`src/rtl/ram_sp_clr.sv`:
```
// Single-port synchronous RAM with a registered input stage, registered read data
// and a hardware clear engine. Optional RAM_WRITE_THROUGH_EN: writes also drive dataOut.
module ram_sp_clr #(
  parameter int                    DATA_WIDTH  = 3,
  parameter int                    ADDR_WIDTH  = 5,
  parameter logic [DATA_WIDTH-1:0] CLEAR_VALUE = '0
) (
  input  logic                  clk,
  input  logic                  Reset,
  input  logic [ADDR_WIDTH-1:0] address,
  input  logic [DATA_WIDTH-1:0] dataIn,
  input  logic                  write,
  input  logic                  read,
  input  logic                  clear,
  output logic [DATA_WIDTH-1:0] dataOut,
  output logic                  dataOutValid,
  output logic                  busy
);

  localparam int DEPTH = 2 ** ADDR_WIDTH;

  localparam logic [0:0] ST_CLEAR = 1'b0;
  localparam logic [0:0] ST_IDLE  = 1'b1;

  logic [DATA_WIDTH-1:0] mem [DEPTH];

  logic [0:0]            state_q, state_d;
  logic [ADDR_WIDTH-1:0] cnt_q, cnt_d;
  logic [ADDR_WIDTH-1:0] addr_q, addr_d;
  logic [DATA_WIDTH-1:0] din_q, din_d;
  logic                  wr_q, wr_d;
  logic                  rd_q, rd_d;
  logic                  clr_q, clr_d;
  logic [DATA_WIDTH-1:0] dout_q, dout_d;
  logic                  dout_valid_q, dout_valid_d;

  logic                  mem_we;
  logic [ADDR_WIDTH-1:0] mem_waddr;
  logic [DATA_WIDTH-1:0] mem_wdata;

  assign busy = (state_q == ST_CLEAR) | clr_q;

  // NOTE: every signal gets a default at the top of the block so no path can infer a latch.
  always_comb begin
    state_d      = state_q;
    cnt_d        = cnt_q;
    addr_d       = address;
    din_d        = dataIn;
    wr_d         = write & ~busy;
    rd_d         = read  & ~busy;
    clr_d        = clear & ~busy;
    dout_d       = dout_q;
    dout_valid_d = 1'b0;
    mem_we       = 1'b0;
    mem_waddr    = addr_q;
    mem_wdata    = din_q;

    case (state_q)
      ST_CLEAR: begin
        mem_we    = 1'b1;
        mem_waddr = cnt_q;
        mem_wdata = CLEAR_VALUE;
        if (cnt_q == ADDR_WIDTH'(DEPTH - 1)) begin
          cnt_d   = '0;
          state_d = ST_IDLE;
        end else begin
          cnt_d = cnt_q + ADDR_WIDTH'(1);
        end
      end
      default: begin
        // A sampled clear discards any write/read captured alongside it.
        if (clr_q) begin
          state_d = ST_CLEAR;
          cnt_d   = '0;
        end else if (wr_q) begin
          mem_we = 1'b1;
`ifdef RAM_WRITE_THROUGH_EN
          dout_d       = din_q;
          dout_valid_d = 1'b1;
`endif
        end else if (rd_q) begin
          dout_d       = mem[addr_q];
          dout_valid_d = 1'b1;
        end
      end
    endcase

    // Reset restarts the clear engine but leaves the array alone while asserted.
    if (Reset) begin
      state_d      = ST_CLEAR;
      cnt_d        = '0;
      wr_d         = 1'b0;
      rd_d         = 1'b0;
      clr_d        = 1'b0;
      dout_d       = '0;
      dout_valid_d = 1'b0;
      mem_we       = 1'b0;
    end
  end

  // NOTE: state registers use non-blocking assignments so all flops update together at the edge.
  always_ff @(posedge clk) begin
    state_q      <= state_d;
    cnt_q        <= cnt_d;
    addr_q       <= addr_d;
    din_q        <= din_d;
    wr_q         <= wr_d;
    rd_q         <= rd_d;
    clr_q        <= clr_d;
    dout_q       <= dout_d;
    dout_valid_q <= dout_valid_d;
  end

  // NOTE: the array has no reset; the clear engine is what initialises its contents.
  always_ff @(posedge clk) begin
    if (mem_we) mem[mem_waddr] <= mem_wdata;
  end

  assign dataOut      = dout_q;
  assign dataOutValid = dout_valid_q;

endmodule

```
`config.mk`:
```
export PLATFORM = ihp-sg13g2
export DESIGN_NAME = ram_sp_clr
export DESIGN_NICKNAME = d
export VERILOG_FILES = /design/src/rtl/ram_sp_clr.sv
export SDC_FILE = /design/constraint.sdc
export NUM_CORES = 1
export LEC_CHECK = 0
export CAP_MARGIN = 30
export CORE_MARGIN = 17
export CORE_UTILIZATION = 25
export CTS_CLUSTER_DIAMETER = 100
export DETAILED_ROUTE_END_ITERATION = 8
export DONT_BUFFER_PORTS = 1
export GPL_TIMING_DRIVEN = 0
export RECOVER_POWER = 100
export SLEW_MARGIN = 30
export SYNTH_ARGS = -nofsm -noshare
export SYNTH_HDL_FRONTEND = slang
export SYNTH_SLANG_ARGS = --single-unit
```
`constraint.sdc`:
```
create_clock -name clk -period 2.3 [get_ports clk]
set_input_delay 0.345 -clock clk [delete_from_list [all_inputs] [get_ports clk]]
set_output_delay 0.345 -clock clk [all_outputs]
set_load 0.02 [all_outputs]
```
`ihp-sg13g2_excerpts/config.mk`:
```
# Excerpt of ihp-sg13g2/config.mk
# A value set with ?= is a default, which the design's own settings replace.
export DONT_USE_CELLS += \
sg13g2_lgcp_1 \
sg13g2_sighold \
sg13g2_slgcp_1 \
sg13g2_dfrbp_2
export MIN_ROUTING_LAYER    ?= Metal2
export MAX_ROUTING_LAYER    ?= Metal5
```
`ihp-sg13g2_excerpts/tech.lef`:
```
# Excerpt of ihp-sg13g2/lef/sg13g2_tech.lef
LAYER Metal1
  TYPE ROUTING ;
  DIRECTION HORIZONTAL ;
  PITCH 0.42 ;
  WIDTH 0.16 ;
END Metal1
LAYER Metal2
  TYPE ROUTING ;
  DIRECTION VERTICAL ;
  PITCH 0.48 ;
  WIDTH 0.20 ;
END Metal2
LAYER Metal3
  TYPE ROUTING ;
  DIRECTION HORIZONTAL ;
  PITCH 0.42 ;
  WIDTH 0.20 ;
END Metal3
LAYER Metal4
  TYPE ROUTING ;
  DIRECTION VERTICAL ;
  PITCH 0.48 ;
  WIDTH 0.20 ;
END Metal4
LAYER Metal5
  TYPE ROUTING ;
  DIRECTION HORIZONTAL ;
  PITCH 0.42 ;
  WIDTH 0.20 ;
END Metal5
# Excerpt of ihp-sg13g2/lef/sg13g2_stdcell.lef
SITE CoreSite
  CLASS CORE ;
  SIZE 0.48 BY 3.78 ;
END CoreSite
```
`ihp-sg13g2_excerpts/setRC.tcl`:
```
# Excerpt of ihp-sg13g2/setRC.tcl
# Resistance in kohm and capacitance in pF, per um of wire. Final timing uses extracted values instead.
set_layer_rc -layer Metal2 -resistance 2.53519E-03 -capacitance 1.69121E-04
set_layer_rc -layer Metal3 -resistance 1.54329E-03 -capacitance 1.82832E-04
set_layer_rc -layer Metal4 -resistance 6.31424E-04 -capacitance 1.66454E-04
set_layer_rc -layer Metal5 -resistance 6.84051E-04 -capacitance 8.57431E-05
set_wire_rc -signal -resistance 2.07259E-03 -capacitance 1.73072E-04
set_wire_rc -clock -resistance 2.48603E-03 -capacitance 1.44812E-04
```
`ihp-sg13g2_excerpts/cells.lib`:
```
/* Excerpt of the cell library that the flow read, with its values unchanged. It holds, for a
   selection of cell families, the type with the most instances after synthesis (run 1). Some cells
   of the worst setup path after layout (run 1) are included. Delay tables are given for some arcs
   of that path, cut to the rows and columns near its slews and loads. The other tables are samples,
   cut to their first index points. Other cells, attributes and tables are omitted. */
/* ihp-sg13g2/lib/sg13g2_stdcell_typ_1p20V_25C.lib */
library (sg13g2_stdcell_typ_1p20V_25C) {
  delay_model : table_lookup;
  capacitive_load_unit (1,pf);
  leakage_power_unit : "1pW";
  time_unit : "1ns";
  voltage_unit : "1V";
  nom_temperature : 25;
  nom_voltage : 1.2;
  operating_conditions (sg13g2_stdcell_typ_1p20V_25C) {
    process : 1;
    temperature : 25;
    voltage : 1.2;
  }
  lu_table_template (TIMING_DELAY_7x7ds1) {
    variable_1 : input_net_transition;
    variable_2 : total_output_net_capacitance;
  }
  power_lut_template (passive_POWER_7x1ds1) {
    variable_1 : input_transition_time;
  }
  cell (sg13g2_a21oi_1) {
    area : 9.072;
    pin (Y) {
      direction : "output";
      function : "!((A1*A2)+B1)";
      timing () {
        related_pin : "A1";
        timing_sense : negative_unate;
        timing_type : combinational;
        cell_fall (TIMING_DELAY_7x7ds1) {
          index_1 ("0.0966, 0.174, 0.3294, 0.6408");
          index_2 ("0.001, 0.0234, 0.039");
          values ( \
            "0.0686326, 0.176287, 0.240891", \
            "0.0868663, 0.213236, 0.281434", \
            "0.112125, 0.271752, 0.351187", \
            "0.147382, 0.359059, 0.459309" \
          );
        }
      }
    }
    pin (A1) {
      direction : "input";
      capacitance : 0.00301392;
      rise_capacitance : 0.00298592;
      fall_capacitance : 0.00304192;
    }
    pin (A2) {
      direction : "input";
      capacitance : 0.00304949;
      rise_capacitance : 0.00309582;
      fall_capacitance : 0.00300316;
    }
    pin (B1) {
      direction : "input";
      capacitance : 0.00287829;
      rise_capacitance : 0.0029488;
      fall_capacitance : 0.00280779;
    }
  }
  cell (sg13g2_buf_1) {
    area : 7.2576;
    cell_leakage_power : 110.317;
    pin (X) {
      direction : "output";
      function : "A";
    }
    pin (A) {
      direction : "input";
      capacitance : 0.00226339;
      rise_capacitance : 0.00229273;
      fall_capacitance : 0.00223405;
    }
  }
  cell (sg13g2_buf_8) {
    area : 23.5872;
    pin (X) {
      direction : "output";
      function : "A";
      timing () {
        related_pin : "A";
        timing_sense : positive_unate;
        timing_type : combinational;
        cell_rise (TIMING_DELAY_7x7ds1) {
          index_1 ("0.0186, 0.0966, 0.174");
          index_2 ("0.001, 0.1872");
          values ( \
            "0.0558704, 0.128711", \
            "0.0936785, 0.167695", \
            "0.118276, 0.194256" \
          );
        }
      }
    }
    pin (A) {
      direction : "input";
      capacitance : 0.00856578;
      rise_capacitance : 0.00870885;
      fall_capacitance : 0.00842272;
    }
  }
  cell (sg13g2_dfrbpq_1) {
    area : 48.9888;
    cell_leakage_power : 510.516;
    pin (Q) {
      direction : "output";
      function : "IQ";
      timing () {
        related_pin : "CLK";
        timing_sense : non_unate;
        timing_type : rising_edge;
        cell_rise (TIMING_DELAY_7x7ds1) {
          index_1 ("0.0186, 0.0966");
          index_2 ("0.001, 0.0234, 0.039");
          values ( \
            "0.156312, 0.221556, 0.264872", \
            "0.193883, 0.259702, 0.303134" \
          );
        }
      }
    }
    pin (CLK) {
      direction : "input";
      capacitance : 0.00276968;
      rise_capacitance : 0.00296935;
      fall_capacitance : 0.00253673;
      internal_power () {
        rise_power (passive_POWER_7x1ds1) {
          index_1 ("0.0186, 0.0966, 0.174");
          values ( \
            "0.0110468, 0.0106605, 0.0106869" \
          );
        }
      }
    }
    pin (D) {
      direction : "input";
      capacitance : 0.00141962;
      rise_capacitance : 0.00140953;
      fall_capacitance : 0.00142972;
    }
    pin (RESET_B) {
      direction : "input";
      capacitance : 0.00508666;
      rise_capacitance : 0.00509659;
      fall_capacitance : 0.00507838;
    }
    ff (IQ,IQN) {
      clear : "RESET_B'";
      clocked_on : "CLK";
      next_state : "D";
    }
  }
  cell (sg13g2_mux2_1) {
    area : 18.144;
    cell_leakage_power : 246.339;
    pin (X) {
      direction : "output";
      function : "(!S*A0)+(S*A1)";
    }
    pin (A0) {
      direction : "input";
      capacitance : 0.00278055;
      rise_capacitance : 0.00282301;
      fall_capacitance : 0.00273808;
    }
    pin (A1) {
      direction : "input";
      capacitance : 0.00288461;
      rise_capacitance : 0.0029269;
      fall_capacitance : 0.00284232;
    }
    pin (S) {
      direction : "input";
      capacitance : 0.00505031;
      rise_capacitance : 0.00509659;
      fall_capacitance : 0.00500403;
    }
  }
  cell (sg13g2_nand2_1) {
    area : 7.2576;
    pin (Y) {
      direction : "output";
      function : "!(A*B)";
      timing () {
        related_pin : "A";
        timing_sense : negative_unate;
        timing_type : combinational;
        cell_fall (TIMING_DELAY_7x7ds1) {
          index_1 ("0.174, 0.3294, 0.6408, 1.263");
          index_2 ("0.001, 0.0234");
          values ( \
            "0.0657727, 0.201198", \
            "0.083334, 0.257155", \
            "0.108238, 0.339725", \
            "0.142924, 0.458353" \
          );
        }
      }
    }
    pin (A) {
      direction : "input";
      capacitance : 0.00288593;
      rise_capacitance : 0.00292764;
      fall_capacitance : 0.00284422;
    }
    pin (B) {
      direction : "input";
      capacitance : 0.00297812;
      rise_capacitance : 0.00309603;
      fall_capacitance : 0.0028602;
    }
  }
  cell (sg13g2_nand2b_1) {
    area : 9.072;
    cell_leakage_power : 128.618;
    pin (Y) {
      direction : "output";
      function : "!(!A_N*B)";
    }
    pin (A_N) {
      direction : "input";
      capacitance : 0.00224218;
      rise_capacitance : 0.0022721;
      fall_capacitance : 0.00221226;
    }
    pin (B) {
      direction : "input";
      capacitance : 0.00302537;
      rise_capacitance : 0.00314371;
      fall_capacitance : 0.00290704;
    }
  }
  cell (sg13g2_nor2b_1) {
    area : 9.072;
    pin (Y) {
      direction : "output";
      function : "!(A+!B_N)";
      timing () {
        related_pin : "B_N";
        timing_sense : positive_unate;
        timing_type : combinational;
        cell_rise (TIMING_DELAY_7x7ds1) {
          index_1 ("0.0966, 0.174");
          index_2 ("0.0234, 0.039");
          values ( \
            "0.236985, 0.327056", \
            "0.258726, 0.348764" \
          );
        }
      }
    }
    pin (A) {
      direction : "input";
      capacitance : 0.00292348;
      rise_capacitance : 0.00299738;
      fall_capacitance : 0.00284958;
    }
    pin (B_N) {
      direction : "input";
      capacitance : 0.00226593;
      rise_capacitance : 0.00229613;
      fall_capacitance : 0.00223574;
    }
  }
  cell (sg13g2_o21ai_1) {
    area : 9.072;
    cell_leakage_power : 126.64;
    pin (Y) {
      direction : "output";
      function : "!((A1+A2)*B1)";
    }
    pin (A1) {
      direction : "input";
      capacitance : 0.00337155;
      rise_capacitance : 0.00346418;
      fall_capacitance : 0.00327892;
    }
    pin (A2) {
      direction : "input";
      capacitance : 0.0033406;
      rise_capacitance : 0.00352754;
      fall_capacitance : 0.00315366;
    }
    pin (B1) {
      direction : "input";
      capacitance : 0.00320963;
      rise_capacitance : 0.00329962;
      fall_capacitance : 0.00311964;
    }
  }
}
```
* Use of the excerpt's cells after synthesis (run 1)
Cells by type:
- dfrbpq_1 | count 117, total area 5731.7 um^2
- mux2_1 | count 98, total area 1778.1 um^2
- o21ai_1 | count 55, total area 499.0 um^2
- nand2b_1 | count 53, total area 480.8 um^2
- buf_1 | count 28, total area 203.2 um^2
- nand2_1 | count 14, total area 101.6 um^2
- a21oi_1 | count 10, total area 90.7 um^2
- nor2b_1 | count 2, total area 18.1 um^2
- buf_8 | count 1, total area 23.6 um^2
- other types (19) | count 93, total area 1337.2 um^2
- total | count 471, total area 10264.0 um^2

* Cell delays on the worst setup path of the routed design (run 1)
Loads are pin plus wire capacitance. Wire resistance can move a delay away from a plain table lookup.
Start of the path: path type register to register, launch clock arrival 0.3648 ns
Arcs:
- dfrbpq_1 | pins CLK->Q, transitions rise->rise, wire delay to the input 0.0000 ns, input transition 0.0216 ns, load 0.0094 pF, cell delay 0.1820 ns, arrival at the output 0.5469 ns
- buf_8 | pins A->X, transitions rise->rise, wire delay to the input 0.0001 ns, input transition 0.0476 ns, load 0.0106 pF, cell delay 0.0737 ns, arrival at the output 0.6207 ns
- buf_1 | pins A->X, transitions rise->rise, wire delay to the input 0.0001 ns, input transition 0.0203 ns, load 0.0405 pF, cell delay 0.1632 ns, arrival at the output 0.7840 ns
- nor2b_1 | pins B_N->Y, transitions rise->rise, wire delay to the input 0.0005 ns, input transition 0.1700 ns, load 0.0253 pF, cell delay 0.2687 ns, arrival at the output 1.0532 ns
- a21oi_1 | pins A1->Y, transitions rise->fall, wire delay to the input 0.0002 ns, input transition 0.2206 ns, load 0.0132 pF, cell delay 0.1685 ns, arrival at the output 1.2219 ns
- nor3_2 | pins C->Y, transitions fall->rise, wire delay to the input 0.0001 ns, input transition 0.1243 ns, load 0.0664 pF, cell delay 0.3789 ns, arrival at the output 1.6009 ns
- nand2_1 | pins A->Y, transitions rise->fall, wire delay to the input 0.0026 ns, input transition 0.4367 ns, load 0.0230 pF, cell delay 0.2817 ns, arrival at the output 1.8852 ns
- mux2_1 | pins S->X, transitions fall->rise, wire delay to the input 0.0003 ns, input transition 0.2204 ns, load 0.0069 pF, cell delay 0.1965 ns, arrival at the output 2.0821 ns
At the end point: arrival time 2.0822 ns, required time 2.5414 ns, path slack 0.4592 ns

==> run_results.csv, run 1 <==
group,metric,value,unit
run,drv_cap,0,
power,power_switching_share,0.160,
synthesis,ys_seq_elements,117,
power,power_density,453,nW/um2
setup_path,worst-setup-path-type,"reg -> reg",
floorplan,num_rows,53,
setup_path,critPathArrivalTime,2080,ps
power,seqPwrFrac,0.474,
synthesis,yosys_warnings,1,
setup_path,end_kind,"flop",
setup_path,startpoint,"state_q$_SDFF_PP0_",
synthesis,synthesis.instances,471,
sta,finalHoldViolCount,0,
floorplan,dieWidth,237,um
hold_path,hp-class,"in -> reg",
power,power_leakage,1810,nW
place,portBuffers,0,
synthesis,synth-xor-area-share,0.00141,
setup_path,r2r_end,"mem[20][1]$_DFFE_PP_",
setup_path,r2r-start,"state_q$_SDFF_PP0_",
run_status,violations,"max-fanout violations",
sta,drv_fanout,1,
sta,setup_viol,0,
cts,clockBufferDepth,3,
setup_path,reg2reg_depth,7,
power,peakVddDrop,4860,uV
setup_path,critPathMaxFanout,8,
cells_and_area,num_antenna_cells,0,
synthesis,synth-simple-area-share,0.118,
routing,dr.pass1.iters,4,
synthesis,syn_area_per_cell,21.8,um2
cts,h-tree-depth,5,
routing,wl,20.0,mm
floorplan,start_util,0.254,
grt,grt_overflow,0,
sta,worst_pin_slew,439,ps
sta,rsz0062_at_grt,"false",
power,p_int,4.92,mW
sta,skew,9.02,ps
cts,clock_latency,370,ps
synthesis,synthTopCellsByArea,"dfrbpq_1, mux2_1, mux4_1",
synthesis,syn_area,10300,um2
grt,grt_pass1_vias,4134,
cts,cts_setup_buffers,0,
setup_path,crit_path_end,"mem[20][1]$_DFFE_PP_",
setup_path,r2r_slack,460,ps
sta,max_freq,543,MHz
setup_path,required,2540,ps
cells_and_area,drive_gt1_frac,0.0852,
place,dpl.hpwl,14.9,mm
place,globalplace.congestion,0.448,
sta,tns,0,ps
floorplan,die_height,237,um
cells_and_area,fillers,2600,
synthesis,synth_compound_area_frac,0.0636,
sta,fin_crit,1840,ps
floorplan,ios,18,
synthesis,synthMuxAreaShare,0.229,
power,clockPowerShare,0.494,
floorplan,num_tap_cells,0,
sta,final_max_slew_viol_count,0,
synthesis,yosysUniqueCellTypes,28,
sta,min_period_over_period,0.800,
routing,drtIter0Drc,197,
cells_and_area,final_nets,685,
power,p_comb_frac,0.032,
cts,ctsResizeCount,0,
cells_and_area,final_cell_mix,"dfrbpq_1, tiehi, mux2_1",
sta,slew_headroom,0.825,
synthesis,synth.largest_area_cell,"dfrbpq_1",
grt,grt_max_degree,17,
routing,vias,3918,
routing,drc,0,
cts,clkSinkCount,117,
synthesis,synth_top_area_share,0.558,
cts,cts-buffers-inserted,49,
cts,clk_pin_slew,20,ps
floorplan,core_area,40500,um2
grt,grt_usage,0.0489,
routing,wl_per_cell,29.4,um
grt,grt_antenna_before_repair,0,
cts,cts_tree,"built",
synthesis,synth_comb_area_leader,"multiplexers",
grt,grt_pass1_wl,30.0,mm
synthesis,synth-seq-area-share,0.558,
cts,cts_root_buffer,"buf_8",
routing,viasPerCell,5.75,
cells_and_area,post-route-util,0.319,
cts,postCtsHoldBufs,8,
power,switchingPower,0.937,mW
routing,metal4_length,807,um
routing,ant_nets,0,
cells_and_area,syn2layout_area_growth,26.0,%
hold_path,whs_path_depth,1,
routing,wl_metal3,9.07,mm
hold_path,min_from,"clear",
routing,wl_metal2,10.1,mm
floorplan,dieArea,56000,um2
setup_path,cp-start-kind,"flop",
run_status,status,"finished with violations",
-- power groups by stage --
stage	registers (mW)	logic, mW	clock network [mW]
after floorplan	2.80	0.131	0
after global placement	2.80	0.170	0
final	2.78	0.188	2.89
after CTS	2.78	0.188	2.92
after detailed placement	2.80	0.179	0
after global routing	2.78	0.206	3.03
-- flip-flops by register name, summed over array words and instances (netlist names) --
name,count
state_q,1
wr_q,1
rd_q,1
dataOutValid,1
mem,96
cnt_q,5
din_q,3
addr_q,5
dataOut,3
clr_q,1
-- logic make-up (layout without fill, tap and decap cells) --
logic type / count (synthesis) / count (layout)
AOI/OAI and AO/OA: 70 / 70
xor gates and xnor gates: 1 / 1
buffers and inverters: 38 / 132
DFF: 117 / 117
muxes: 113 / 113
other: 1 / 117
and+or+nand+nor: 131 / 131
-- worst min-delay path by stage --
stage / endpoint / slack [ps]
finish: clr_q$_SDFF_PP0_ / 60
detailed placement: dataOutValid$_SDFF_PP0_ / 290
floorplan: dataOutValid$_SDFF_PP0_ / 260
global route: wr_q$_SDFF_PP0_ / 30
global placement: dataOutValid$_SDFF_PP0_ / 280
CTS: wr_q$_SDFF_PP0_ / 30
-- stage by stage --
step / worst slack (ps) / instances / power, mW / hold slack [ps] / cell area (um2)
finish: 459 / 681 / 5.86 / 64.4 / 12900
floorplan: 1060 / 587 / 2.93 / 259 / 11100
global route: 297 / 681 / 6.01 / 26.9 / 12900
detailed placement: 529 / 613 / 2.98 / 287 / 11300
CTS: 506 / 681 / 5.88 / 30.5 / 13000
global placement: 764 / 587 / 2.97 / 280 / 11100
-- critical path, cell delays in order (launching register included) --
cell and delay, ps:
dfrbpq_1 180, buf_8 70, buf_1 160, nor2b_1 270
a21oi_1 170, nor3_2 380, nand2_1 280, mux2_1 200
-- layout make-up --
cell class                      count  area, um2  share of cell area
Clock inverter                     11       59.9             0.00463
Inverter                            4       21.8             0.00168
Timing Repair Buffer               34        319              0.0247
Tie cell                          117        849              0.0657
Sequential cell                   117       5730               0.443
Buffer                             34        274              0.0212
Clock buffer                       49       1500               0.116
Multi-Input combinational cell    315       4170               0.322
-- cell usage after synthesis --
library cell,number
inv_2,1
and2_2,1
dfrbpq_1,117
inv_1,3
xor2_1,1
mux2_1,98
nor2b_2,1
nor3_1,2
a22oi_1,1
buf_4,1
a21oi_1,10
nand3b_1,3
mux4_1,15
buf_8,1
a21o_1,3
nand3_1,4
buf_1,28
nand2_1,14
nand2_2,13
tiehi,1
o21ai_1,55
a21oi_2,1
buf_2,4
nor2_1,14
and2_1,20
nor3_2,4
nand2b_1,53
nor2b_1,2
-- per-layer routing --
layer / part of all wire / up-vias / global-route usage
Metal2: 0.51 / 1786 / 0.116
Metal5: 0 / - / 0
Metal1: - / 2055 / -
Metal4: 0.040 / 0 / 0.00303
Metal3: 0.45 / 77 / 0.0802
Power figures use the tool's default switching activity.
==> run 2: changes to the inputs <==
Clock period 2.3 ns to 1.9 ns, I/O delays scaled along.
==> run_results.csv, run 2 (synthesis results as in run 1) <==
group,metric,value,unit
place,globalplace.congestion,0.448,
grt,grt_overflow,0,
floorplan,start_util,0.254,
floorplan,num_tap_cells,0,
cells_and_area,largest_reg_flops,96,
cts,postCtsHoldBufs,11,
setup_path,path_cells,"buf_8, buf_1, nor2b_2, a21oi_2, nor3_2, and2_1, mux2_1",
sta,rsz0062_at_grt,"false",
run_status,violations,"max-fanout violations",
cts,clk_pin_slew,20,ps
cts,cts_tree,"built",
cts,h-tree-depth,5,
cts,clkSinkCount,117,
sta,min_period_over_period,0.928,
setup_path,critPathArrivalTime,2010,ps
routing,dr.pass1.iters,4,
cts,clockBufferDepth,3,
cells_and_area,seqCellArea,5730,um2
cts,cts-buffers-inserted,49,
grt,grt_usage,0.0489,
sta,tns,0,ps
hold_path,hp-class,"in -> reg",
setup_path,r2r_slack,140,ps
place,portBuffers,0,
power,power_leakage,1800,nW
cts,cts_setup_buffers,0,
routing,ant_nets,0,
setup_path,required,2150,ps
grt,grt_antenna_before_repair,0,
setup_path,end_kind,"flop",
cells_and_area,drive_gt1_frac,0.102,
cells_and_area,top_regs,"mem x96, addr_q x5, cnt_q x5",
sta,finalHoldViolCount,0,
grt,grt_max_degree,17,
floorplan,dieArea,56000,um2
place,dpl.hpwl,14.9,mm
cells_and_area,fillers,2589,
cells_and_area,syn2layout_area_growth,26.9,%
setup_path,critPathMaxFanout,8,
sta,worst_pin_slew,559,ps
floorplan,ios,18,
sta,skew,8.68,ps
sta,max_freq,567,MHz
cts,cts_root_buffer,"buf_8",
run,drv_cap,0,
routing,vias,3913,
setup_path,worst-setup-path-type,"reg -> reg",
routing,drtIter0Drc,189,
cts,ctsResizeCount,0,
sta,setup_viol,0,
power,power_density,545,nW/um2
floorplan,die_height,237,um
sta,drv_fanout,1,
cells_and_area,final_cell_mix,"dfrbpq_1, tiehi, mux2_1",
sta,hold_ws,59.4,ps
setup_path,slowest_stage,"nor3_2",
run_status,status,"finished with violations",
sta,slew_headroom,0.777,
sta,final_max_slew_viol_count,0,
grt,grt_pass1_vias,4151,
routing,drc,0,
cells_and_area,layout.cells.non_filler,684,
cells_and_area,multi_input_area,4210,um2
place,dpl.cell_count,613,
floorplan,core_area,40500,um2
cts,clock_latency,370,ps
sta,fin_crit,1760,ps
floorplan,num_rows,53,
grt,grt_pass1_wl,30.1,mm
routing,viasPerCell,5.72,
routing,wl,20.0,mm
setup_path,cp-start-kind,"flop",
floorplan,dieWidth,237,um
setup_path,slowest_delay,450,ps
cells_and_area,regMostFlops,"mem",
cells_and_area,final_nets,688,
cells_and_area,num_antenna_cells,0,
power,peakVddDrop,5010,uV
routing,wl_per_cell,29.3,um
run 2: cell count changes in the layout (fill, tap and decap cells not counted):
| cell | delta |
|---|---|
| a21oi_2 | +1 |
| a21oi_1 | -1 |
| buf_1 | -1 |
| nor2b_1 | -1 |
| inv_2 | +1 |
| nor2b_2 | +1 |
| buf_2 | +1 |
| nand2_1 | -8 |
| inv_1 | -1 |
| dlygate4sd3_1 | +3 |
| nand2_2 | +8 |
run 2: path summary, 6_finish.rpt:
kind | start | end | cells past startpoint
worst max-delay path | state_q$_SDFF_PP0_ | mem[24][2]$_DFFE_PP_ | 7
worst min-delay path | Reset | dataOutValid$_SDFF_PP0_ | 2
worst max register to register | state_q$_SDFF_PP0_ | mem[24][2]$_DFFE_PP_ | 7
worst min register to register | rd_q$_SDFF_PP0_ | dataOutValid$_SDFF_PP0_ | 2
run 2: area by class of cell:
cell class	count	share of cell area
sequential	117	0.440
multi-input combinational	315	0.323
clock buffer	49	0.116
tie	117	0.0652
timing repair buffer	37	0.0283
buffer	34	0.0212
clock inverter	11	0.00460
inverter	4	0.00181
run 2: where the power goes:
| group | total, mW | internal [mW] | switching, mW |
|---|---|---|---|
| Clock | 3.50 | 2.51 | 0.993 |
| Combinational | 0.234 | 0.0968 | 0.138 |
| Sequential | 3.36 | 3.36 | 0.00710 |
| Total | 7.10 | 5.96 | 1.14 |
run 2: through the flow:
step | setup slack (ps) | instance area, um2 | util | power [mW]
6_report | 136 | 13000 | 0.322 | 7.10
5_1_grt | 29.4 | 13000 | 0.322 | 7.29
4_1_cts | 106 | 13000 | 0.322 | 7.12
3_5_place_dp | 129 | 11300 | 0.279 | 3.60
3_3_place_gp | 386 | 11100 | 0.274 | 3.59
2_1_floorplan | 698 | 11100 | - | 3.54
run 2: worst max-delay path: cells and delay by family, from the launching register on:
kind,cells,cell delay (ps)
buffers and inverters,2,240
and+or+nand+nor,3,920
muxes,1,190
AOI/OAI and AO/OA,1,110
DFF,1,180
run 2: routing by layer:
metal   track usage  wire length [um]  up-vias
Metal5            0                41        -
Metal4      0.00303               570        6
Metal3       0.0804              9000       71
Metal2        0.116             10400     1774
Metal1            -                 -     2062
==> run 3: changes to the inputs <==
Settings changed: SETUP_SLACK_MARGIN set to 0.3.
==> run_results.csv, run 3 (synthesis results as in run 1) <==
group,metric,value,unit
cells_and_area,syn2layout_area_growth,28.4,%
grt,metal2_usage,0.116,
sta,final_max_slew_viol_count,0,
setup_path,path_cells,"buf_8, buf_2, buf_1, buf_1, and2_1, buf_1, buf_1, buf_1, mux2_1",
sta,drv_fanout,1,
floorplan,core_area,40500,um2
grt,metal4_usage,0.00303,
hold_path,hp-class,"in -> reg",
grt,grt_pass1_vias,4174,
setup_path,slowest_delay,240,ps
cts,clk_pin_slew,20,ps
routing,drtIter0Drc,206,
routing,wl_per_cell,29.3,um
sta,skew,8.72,ps
setup_path,crit_top_cell,"buf_1",
run,drv_cap,0,
routing,wl_metal3,9.00,mm
setup_path,path_delay_family,"buffers and inverters",
sta,rsz0062_at_grt,"false",
setup_path,cp-start-kind,"flop",
sta,fin_crit,1640,ps
power,power_leakage,1800,nW
cells_and_area,top_regs,"mem x96, addr_q x5, cnt_q x5",
grt,grt_antenna_before_repair,0,
cells_and_area,final_cell_mix,"dfrbpq_1, tiehi, mux2_1",
setup_path,worst-path-buf-inv,7,
place,globalplace.congestion,0.448,
grt,grt_usage,0.0493,
power,power.total,7.11,mW
floorplan,num_tap_cells,0,
sta,finalHoldViolCount,0,
cells_and_area,regMostFlops,"mem",
routing,drc,0,
routing,metal4_length,670,um
sta,worst_pin_slew,267,ps
cells_and_area,largest_reg_flops,96,
sta,slew_headroom,0.894,
sta,tns,0,ps
cts,cts_tree,"built",
grt,grtUsagemetal3,0.0815,
grt,grt_overflow,0,
cts,cts-buffers-inserted,49,
sta,min_period_over_period,0.863,
routing,dr.pass1.iters,4,
floorplan,num_rows,53,
floorplan,dieWidth,237,um
cts,clockBufferDepth,3,
cells_and_area,final_nets,693,
setup_path,critPathArrivalTime,1880,ps
place,portBuffers,0,
cts,cts_root_buffer,"buf_8",
cts,clock_latency,370,ps
sta,max_freq,610,MHz
floorplan,dieArea,56000,um2
setup_path,slowest_stage,"buf_1",
cells_and_area,num_antenna_cells,0,
routing,wl_metal2,10.5,mm
setup_path,required,2140,ps
floorplan,ios,18,
cells_and_area,drive_gt1_frac,0.129,
place,dpl.hpwl,14.9,mm
routing,vias,3891,
floorplan,die_height,237,um
routing,wl,20.2,mm
power,power_density,540,nW/um2
floorplan,start_util,0.254,
grt,grt_busiest_layer,"Metal2",
grt,grt_max_degree,17,
power,peakVddDrop,5840,uV
cts,h-tree-depth,5,
setup_path,critPathMaxFanout,8,
run_status,violations,"max-fanout violations",
routing,ant_nets,0,
run_status,status,"finished with violations",
routing,viasPerCell,5.65,
setup_path,worst-setup-path-type,"reg -> reg",
cts,clkSinkCount,117,
setup_path,end_kind,"flop",
sta,setup_viol,0,
grt,grt_pass1_wl,30.2,mm
[run 3: cell types whose count changed in the layout (fill, tap and decap cells not counted), moves of 2 or more]
| cell | delta |
|---|---|
| buf_1 | -19 |
| buf_2 | +14 |
| buf_8 | +5 |
| nor3_2 | -2 |
| nor3_1 | +2 |
| buf_4 | +5 |
[run 3: where the power goes]
part | switching, mW | internal (mW)
registers | 0.00712 | 3.36
logic | 0.139 | 0.111
clock network | 0.990 | 2.51
[run 3: layout make-up]
type	instances	area, um2
buffer	34	287
clock buffer	49	1500
clock inverter	11	59.9
fill	2575	27300
inverter	4	21.8
multi-input combinational	315	4180
sequential	117	5730
tie	117	849
timing repair buffer	42	537
[run 3: metal layers]
layer   vias to the layer above  share of wire
Metal5                        -         0.0017
Metal4                        3          0.033
Metal3                       65           0.45
Metal2                     1754           0.52
Metal1                     2069              -
[run 3: path summary, 6_finish.rpt]
check	start	cells after the start	slack [ps]	to
setup / recovery	state_q$_SDFF_PP0_	9	260	mem[24][2]$_DFFE_PP_
setup reg to reg	state_q$_SDFF_PP0_	9	260	mem[24][2]$_DFFE_PP_
hold reg to reg	rd_q$_SDFF_PP0_	2	290	dataOutValid$_SDFF_PP0_
hold / removal	Reset	2	60	dataOutValid$_SDFF_PP0_
[run 3: metrics by stage]
step            util  hold WS (ps)  instance area [um2]  std cells  worst slack (ps)
2_1_floorplan      -           259                11100        587               698
3_3_place_gp   0.274           280                11100        587               386
3_5_place_dp   0.279           287                11300        613               129
4_1_cts        0.326          23.8                13200        689               300
5_1_grt        0.325          27.8                13200        689               155
6_report       0.325          60.2                13200        689               259
[run 3: timing repair]
item                                    4_1_cts  5_1_grt
pin swaps                                     4        0
resized for setup                            21       15
endpoints found under the setup margin       94       80
setup buffers                                 5        0
hold buffers                                 11        0
hold endpoints to repair                     11        0
